--- src/rtl/axis_l2_addr_swap.sv ---
// axis_l2_addr_swap: swaps the destination and source MAC addresses of each Ethernet frame on an AXI-Stream path
//   and counts completed frames.
// Ports:
//   axis_tx_clk / axis_resetn    clock, asynchronous active-low reset
//   slvlb_en_l2_addr_swap        swap enable, sampled on the first beat of each frame
//   s_axis_*                     32-bit input stream (tdata, tkeep, tvalid, tlast, tuser, tready)
//   m_axis_*                     32-bit output stream, driven from a single output register
//   frame_cnt                    wrapping count of output tlast handshakes
//   mtrlb_activity_flash         frame_cnt[FLASH_BIT], drives the loopback activity LED
module axis_l2_addr_swap #(
    parameter int CNT_W     = 16,
    parameter int FLASH_BIT = 13
) (
    input  logic             axis_tx_clk,
    input  logic             axis_resetn,
    input  logic             slvlb_en_l2_addr_swap,
    input  logic [31:0]      s_axis_tdata,
    input  logic [3:0]       s_axis_tkeep,
    input  logic             s_axis_tvalid,
    input  logic             s_axis_tlast,
    input  logic             s_axis_tuser,
    output logic             s_axis_tready,
    output logic [31:0]      m_axis_tdata,
    output logic [3:0]       m_axis_tkeep,
    output logic             m_axis_tvalid,
    output logic             m_axis_tlast,
    output logic             m_axis_tuser,
    input  logic             m_axis_tready,
    output logic [CNT_W-1:0] frame_cnt,
    output logic             mtrlb_activity_flash
);
    typedef enum logic [1:0] {S_HDR, S_HOUT, S_BODY} state_t;
    state_t      state, state_nx;
    logic [31:0] hdr_data [3];
    logic [3:0]  hdr_keep [3];
    logic [2:0]  hdr_last, hdr_user;
    logic [1:0]  cnt, ocnt;
    logic        swap_q, s_fire, out_free, hout_load, body_load, last_hdr, do_swap;
    logic [31:0] swap_word, hout_data;

    assign s_fire    = s_axis_tvalid & s_axis_tready;
    assign out_free  = ~m_axis_tvalid | m_axis_tready;
    assign hout_load = (state == S_HOUT) && out_free;
    assign body_load = (state == S_BODY) && s_fire;
    // In S_HOUT cnt holds the number of buffered header beats (1..3)
    assign last_hdr  = ocnt == cnt - 2'd1;
    assign do_swap   = swap_q && cnt == 2'd3 && !hdr_last[0] && !hdr_last[1] &&
                       hdr_keep[0] == 4'hF && hdr_keep[1] == 4'hF && hdr_keep[2] == 4'hF;
    // Ready is forced low while reset is held so the shared upstream FIFO cannot hand over a beat
    assign s_axis_tready = axis_resetn && (state == S_HDR || (state == S_BODY && out_free));
    assign mtrlb_activity_flash = frame_cnt[FLASH_BIT];

    // Bytes 0-5 (destination) and 6-11 (source) exchange places across the 12-byte header
    always_comb begin
        swap_word = ocnt == 2'd0 ? {hdr_data[2][15:0], hdr_data[1][31:16]} :
                    ocnt == 2'd1 ? {hdr_data[0][15:0], hdr_data[2][31:16]} :
                                   {hdr_data[1][15:0], hdr_data[0][31:16]};
        hout_data = do_swap ? swap_word : hdr_data[ocnt];
    end

    always_comb begin
        state_nx = state;
        case (state)
            S_HDR:   if (s_fire && (cnt == 2'd2 || s_axis_tlast)) state_nx = S_HOUT;
            S_HOUT:  if (out_free && last_hdr) state_nx = hdr_last[ocnt] ? S_HDR : S_BODY;
            S_BODY:  if (s_fire && s_axis_tlast) state_nx = S_HDR;
            default: state_nx = S_HDR;
        endcase
    end

    always_ff @(posedge axis_tx_clk or negedge axis_resetn) begin
        if (!axis_resetn) state <= S_HDR;
        else state <= state_nx;
    end

    always_ff @(posedge axis_tx_clk or negedge axis_resetn) begin
        if (!axis_resetn) begin
            for (int i = 0; i < 3; i++) begin
                hdr_data[i] <= '0;
                hdr_keep[i] <= '0;
            end
            hdr_last      <= '0;
            hdr_user      <= '0;
            cnt           <= '0;
            ocnt          <= '0;
            swap_q        <= 1'b0;
            m_axis_tdata  <= '0;
            m_axis_tkeep  <= '0;
            m_axis_tvalid <= 1'b0;
            m_axis_tlast  <= 1'b0;
            m_axis_tuser  <= 1'b0;
            frame_cnt     <= '0;
        end else begin
            if (state == S_HDR && s_fire) begin
                hdr_data[cnt] <= s_axis_tdata;
                hdr_keep[cnt] <= s_axis_tkeep;
                hdr_last[cnt] <= s_axis_tlast;
                hdr_user[cnt] <= s_axis_tuser;
                if (cnt == 2'd0) swap_q <= slvlb_en_l2_addr_swap;
                cnt  <= cnt + 2'd1;
                ocnt <= 2'd0;
            end
            if (hout_load) begin
                ocnt <= ocnt + 2'd1;
                if (last_hdr) cnt <= 2'd0;
            end
            // The output register drains a pending beat in S_HDR and is reloaded in S_HOUT/S_BODY
            if (hout_load || body_load) begin
                m_axis_tvalid <= 1'b1;
                m_axis_tdata  <= hout_load ? hout_data : s_axis_tdata;
                m_axis_tkeep  <= hout_load ? hdr_keep[ocnt] : s_axis_tkeep;
                m_axis_tlast  <= hout_load ? hdr_last[ocnt] : s_axis_tlast;
                m_axis_tuser  <= hout_load ? hdr_user[ocnt] : s_axis_tuser;
            end else if (m_axis_tready) begin
                m_axis_tvalid <= 1'b0;
            end
            if (m_axis_tvalid && m_axis_tready && m_axis_tlast) frame_cnt <= frame_cnt + CNT_W'(1);
        end
    end
endmodule
--- config.mk ---
export PLATFORM = ihp-sg13g2
export DESIGN_NAME = axis_l2_addr_swap
export DESIGN_NICKNAME = d
export VERILOG_FILES = /design/src/rtl/axis_l2_addr_swap.sv
export SDC_FILE = /design/constraint.sdc
export NUM_CORES = 1
export LEC_CHECK = 0
export ABC_AREA = 1
export BUFFER_PORTS_ARGS = -buffer_cell sg13g2_buf_4
export CAP_MARGIN = 20
export CORE_ASPECT_RATIO = 0.9
export CORE_MARGIN = 22
export CORE_UTILIZATION = 34
export CTS_BUF_LIST = sg13g2_buf_16
export CTS_CLUSTER_SIZE = 7
export DETAILED_ROUTE_END_ITERATION = 6
export SKIP_LAST_GASP = 1
export SYNTH_ARGS = -nofsm -noshare
export SYNTH_HDL_FRONTEND = slang
export SYNTH_SLANG_ARGS = --single-unit
--- constraint.sdc ---
create_clock -name axis_tx_clk -period 1.5 [get_ports axis_tx_clk]
set_clock_uncertainty 0.05 [all_clocks]
set_input_delay 0.15 -clock axis_tx_clk [delete_from_list [all_inputs] [get_ports axis_tx_clk]]
set_output_delay 0.15 -clock axis_tx_clk [all_outputs]
set_load 0.005 [all_outputs]
# After elaboration in Yosys (flattened, before gate mapping)
# Index checks and enable logic that the tools add are counted.
# Widths: inputs -> output; s select.
[op_classes] order_cmp=6 reduce_logical=30 n_mux=39 add_sub_neg=4 n_eq_ne=12 n_bitwise=5
[ops] operator="$mux 32" count=7
[ops] operator="$bwmux 96" count=1
[ops] operator="$bmux 32 s2" count=1
[ops] operator="$demux 32 s2" count=1
[ops] operator="$logic_and 1x1->1" count=18
[ops] operator="$mux 2" count=9
[ops] operator="$add 16x1->16 const B" count=1
[ops] operator="$mux 4" count=4
[ops] operator="$bwmux 12" count=1
[ops] operator="$eq 4x4->1 const B" count=3
[ops] operator="$bmux 4 s2" count=1
[ops] operator="$demux 4 s2" count=1
[ops] operator="$mux 1" count=7
[ops] operator="$bwmux 3" count=2
[ops] operator="$eq 2x2->1 const B" count=3
[ops] operator="$ge 3x3->1 const B" count=2
[ops] operator="$logic_not 2->1" count=3
[ops] operator="$lt 2x3->1 const B" count=2
[ops] operator="$ne 2x1->1 const B" count=3
[ops] operator="$not 2->3" count=2
[ops] operator="$pmux 2 s3" count=1
[ops] operator="$add 2x1->2 const B" count=2
[ops] operator="$bmux 1 s2" count=2
[ops] operator="$eq 2x1->1 const B" count=2
[ops] operator="other kinds (13)" count=17
[totals] out_inout_bits=57 elab_cells=114 ff_bits=176 input_bits=43

# Logic depth before layout (Yosys ltp)
[depth] word_depth=10 mapped_depth=12 mapped_depth_nobuf=10

# Worst setup path after synthesis
# Ideal clock, no wire load.
[synth_path] path_type="register -> register" startpoint="reg frame_cnt[1]" endpoint="reg frame_cnt[15]" stages_incl_launch_ff=10 arrival_time_ns=1.243 slack_ns=0.085 required_ns=1.328 path_buffers=1 path_cell_list="dfrbpq_1 > nand2_1 > nor3_2 > nand4_1 > nor3_2 > nand3_1 > buf_4 > nor3_2 > nand3_1 > xnor2_1"
[synth_between] elab_chain_cells=1
[synth_rtl] element="from (decl)" line_no="29" source="output logic [CNT_W-1:0] frame_cnt,"
[synth_rtl] element="from (signal assigned)" line_no="117" source="if (m_axis_tvalid && m_axis_tready && m_axis_tlast) frame_cnt <= frame_cnt + CNT_W'(1);"
[synth_rtl] element="$add 16x1->16" line_no="117"
# Every way passes these cells.
# A chain may end at the register's enable or synchronous reset.

# Worst setup path in the final report
[layout_path] startpoint="reg hdr_keep[7] in the netlist's numbering" endpoint="reg m_axis_tdata[23]"
[layout_between] elab_chain_cells=5
[layout_rtl] element="from (decl)" line_no="35" source="logic [3:0] hdr_keep [3];"
[layout_rtl] element="from (signal, indexed assignment)" line_no="96" source="hdr_keep[cnt] <= s_axis_tkeep;"
[layout_rtl] element="$eq 4x4->1" line_no="48" source="hdr_keep[0] == 4'hF && hdr_keep[1] == 4'hF && hdr_keep[2] == 4'hF;"
[layout_rtl] element="$logic_and 1x1->1 (2 in a row)" line_no="48"
[layout_rtl] element="$mux 32" line_no="58" source="hout_data = do_swap ? swap_word : hdr_data[ocnt];"
[layout_rtl] element="$mux 32" line_no="110" source="m_axis_tdata <= hout_load ? hout_data : s_axis_tdata;"
[layout_rtl] element="to (signal assigned)" line_no="110"
[layout_rtl] element="to (decl)" line_no="23" source="output logic [31:0] m_axis_tdata,"
# Every way passes these cells.

==> metrics <==
area of the multi-input gates 5800 um^2; max_cap viols 0; Initial Utilization 34.5%; yosys warns 1; crit end category register; Metal3 usage 13.1%; Placed Area 18500 um^2; failing checks max-fanout violations; placed cell count 1212; Startpoint Class register; max-fanout violation count 1; non-filler instance count after layout 1313; WP buf/inv 3; num ports 100; H-tree depth 5; Tmin final 1460 ps; post-route cell area 21500 um^2; post-DP HPWL 29100 um; Worst-Skew Late Latency 300 ps; Clock Sinks 176; Setup violations, final 0; global routing's busiest layer Metal2; remaining global-route overflow 0; total chip power 22.7 mW; post-layout util 47.6%; root buffer cell buf_16; Critical Path Stages 10; TAP cells 0; Pwr Density 1050 nW/um^2; fill count 2590; Crit Path Class register to register; slowest cell on the critical path dfrbpq_1; max_slew headroom 89.7%; Metal2 Usage GRT 17.5%; CP max FO 8; Syn Area/Cell 15.5 um^2; Die Wd 270 um; routed length on Metal2 18200 um; DRC 0; Metal3 routed WL 18300 um; Synth Instances 1004; Total GRT Usage 7.54%; Min-Delay Path Class primary input to register; dominant delay contributor by cell family on the critical path simple AND/OR/NAND/NOR gates; Metal4 wire length 1020 um; sequential area share after synthesis 55.3%; FMAX 683 MHz; reg2reg path depth 10; Iter 0 DRT Violations 397; status finished with violations; vias per inst 6.20; Hold Path Depth 3; synth unique cells 24; final WL 37500 um; drt pass-1 iters 5; CP Data Required Time 1620 ps; Seq cells post-synth 176; initial antenna violation count 0; routed length per instance 28.6 um; Fin Setup TNS 0 ps; setup ws final 36.1 ps; Slew @ Worst Pin 257 ps; ant diodes 0; CTS Buf Count 49; TritonCTS clock tree done; FP Rows 53; mapped cell area 15600 um^2; share of cells above drive strength 1 18.4%; Die Y 247 um; crit share post-route 97.6%; Final Max Tran Viols 0; area delta synth->final 37.9%; register area 8620 um^2; Worst-path clk slew 20 ps; Setup WS pre-CTS -97.1 ps; largest net degree at the start of global routing 17; critical path arrival 1590 ps; hold slack 30.2 ps; Worst path max stage delay 210 ps; Metal4 Use GR 0.0259%; Fin. Hold Viols 0; syn nets 1047; first-pass GRT wire length 58900 um; Port Buf Inserts 99; core area 45200 um^2; leakage 1660 nW; ys flop type dfrbpq_1; Post-CTS Setup Repair Bufs 0; Clock Tree Buf Depth 3; RSZ-0062 raised after global routing yes; maximum vdd ir drop 24600 uV; Final Net Count 1342; Detail Route Antenna Nets 0; GPL Wtd Cong 0.516; vias after detailed routing 8139; vias in the first global route 8486; crit-path cells nand2_1 -> nor2_1 -> nand3_1 -> nor4_2 -> buf_8 -> buf_4 -> buf_1 -> nand3_1 -> a22oi_1 -> a21oi_1; Top cell by count, worst path nand3_1; die area 66700 um^2
[worst paths after layout]
kind / from / end / slack (ps)
max: hdr_keep[7] / m_axis_tdata[23] / 40
min: s_axis_tdata[26] / hdr_data[90] / 30
max reg2reg: hdr_keep[7] / m_axis_tdata[23] / 40
min reg2reg: frame_cnt[15] / frame_cnt[15] / 230
max in group asynchronous: axis_resetn / hdr_data[62] / 230
min in group asynchronous: axis_resetn / m_axis_tdata[5] / 190
[area by class of cell]
class,instances,area share (%)
inverter,118,2.99
multi-input combinational,637,27.0
clock buffer,49,10.3
clock inverter,16,0.405
sequential,176,40.1
timing repair buffer,317,19.2
[sequential cells by signal (all words and copies together) (netlist names), 2 cells and up]
| name | cells |
|---|---|
| hdr_data | 96 |
| m_axis_tdata | 32 |
| frame_cnt | 16 |
| hdr_keep | 12 |
| m_axis_tkeep | 4 |
| hdr_last | 3 |
| hdr_user | 3 |
| cnt | 2 |
| ocnt | 2 |
| state | 2 |
[logic make-up after synthesis]
kind of cell	count (synthesis)	share of synthesized area, %
buffers and inverters	191	7.82
AND/OR/NAND/NOR	342	17.4
XOR/XNOR	10	0.930
flip-flops	176	55.3
AO/OA/AOI/OAI	282	18.2
multiplexers	3	0.349
[cells in the final DEF, fill, tap and decap left out]
master	Yosys	routed
inv_1	117	133
buf_2	13	23
nor2b_2	0	1
nor3_1	6	4
a22oi_1	81	81
xor2_1	5	5
nor4_2	1	1
inv_2	1	1
buf_8	0	33
nor2b_1	12	11
nand2_1	150	146
nand3_1	74	74
a21o_1	2	2
buf_16	0	51
buf_1	57	106
mux2_1	3	3
nand2_2	2	6
nor2_2	1	3
nor2_1	88	86
dfrbpq_1	176	176
a221oi_1	24	24
nor3_2	3	5
a21oi_1	72	72
xnor2_1	5	5
nand4_1	5	5
dlygate4sd3_1	0	36
o21ai_1	103	103
buf_4	3	117
[worst reg2reg max path, delay by kind of cell (launching register included)]
kind / cells / stage delay [ps]
DFF: 1 / 210
and+or+nand+nor: 5 / 560
buffers and inverters: 3 / 350
AOI/OAI and AO/OA: 2 / 180
[synthesized netlist by cell type (all sizes together) (9+ instances only)]
cell type	n	share of area [%]
nand2	152	7.1
nand3	74	4.3
o21ai	103	6.0
nor2b	12	0.70
nor3	9	0.66
nor2	89	4.2
dfrbpq	176	55
a221oi	24	2.2
buf	73	3.7
a22oi	81	5.6
a21oi	72	4.2
inv	118	4.1
[power breakdown]
group	internal, mW	switching [mW]	total, mW
sequential	9.28	0.980	10.3
combinational	2.82	2.99	5.80
clock	4.76	1.86	6.62
[layer usage]
layer	part of all wire, %	vias to the layer above
Metal5	0	-
Metal4	2.7	0
Metal3	49	184
Metal2	48	3795
Metal1	-	4160
[what timing repair did]
action | 4_1_cts | 5_1_grt
endpoints found under the setup margin | 27 | 128
endpoints found under the hold margin | 52 | 13
pin swaps | 0 | 8
hold buffers | 31 | 5
resized for setup | 2 | 22
No activity file was read; power rests on OpenSTA's default activity.
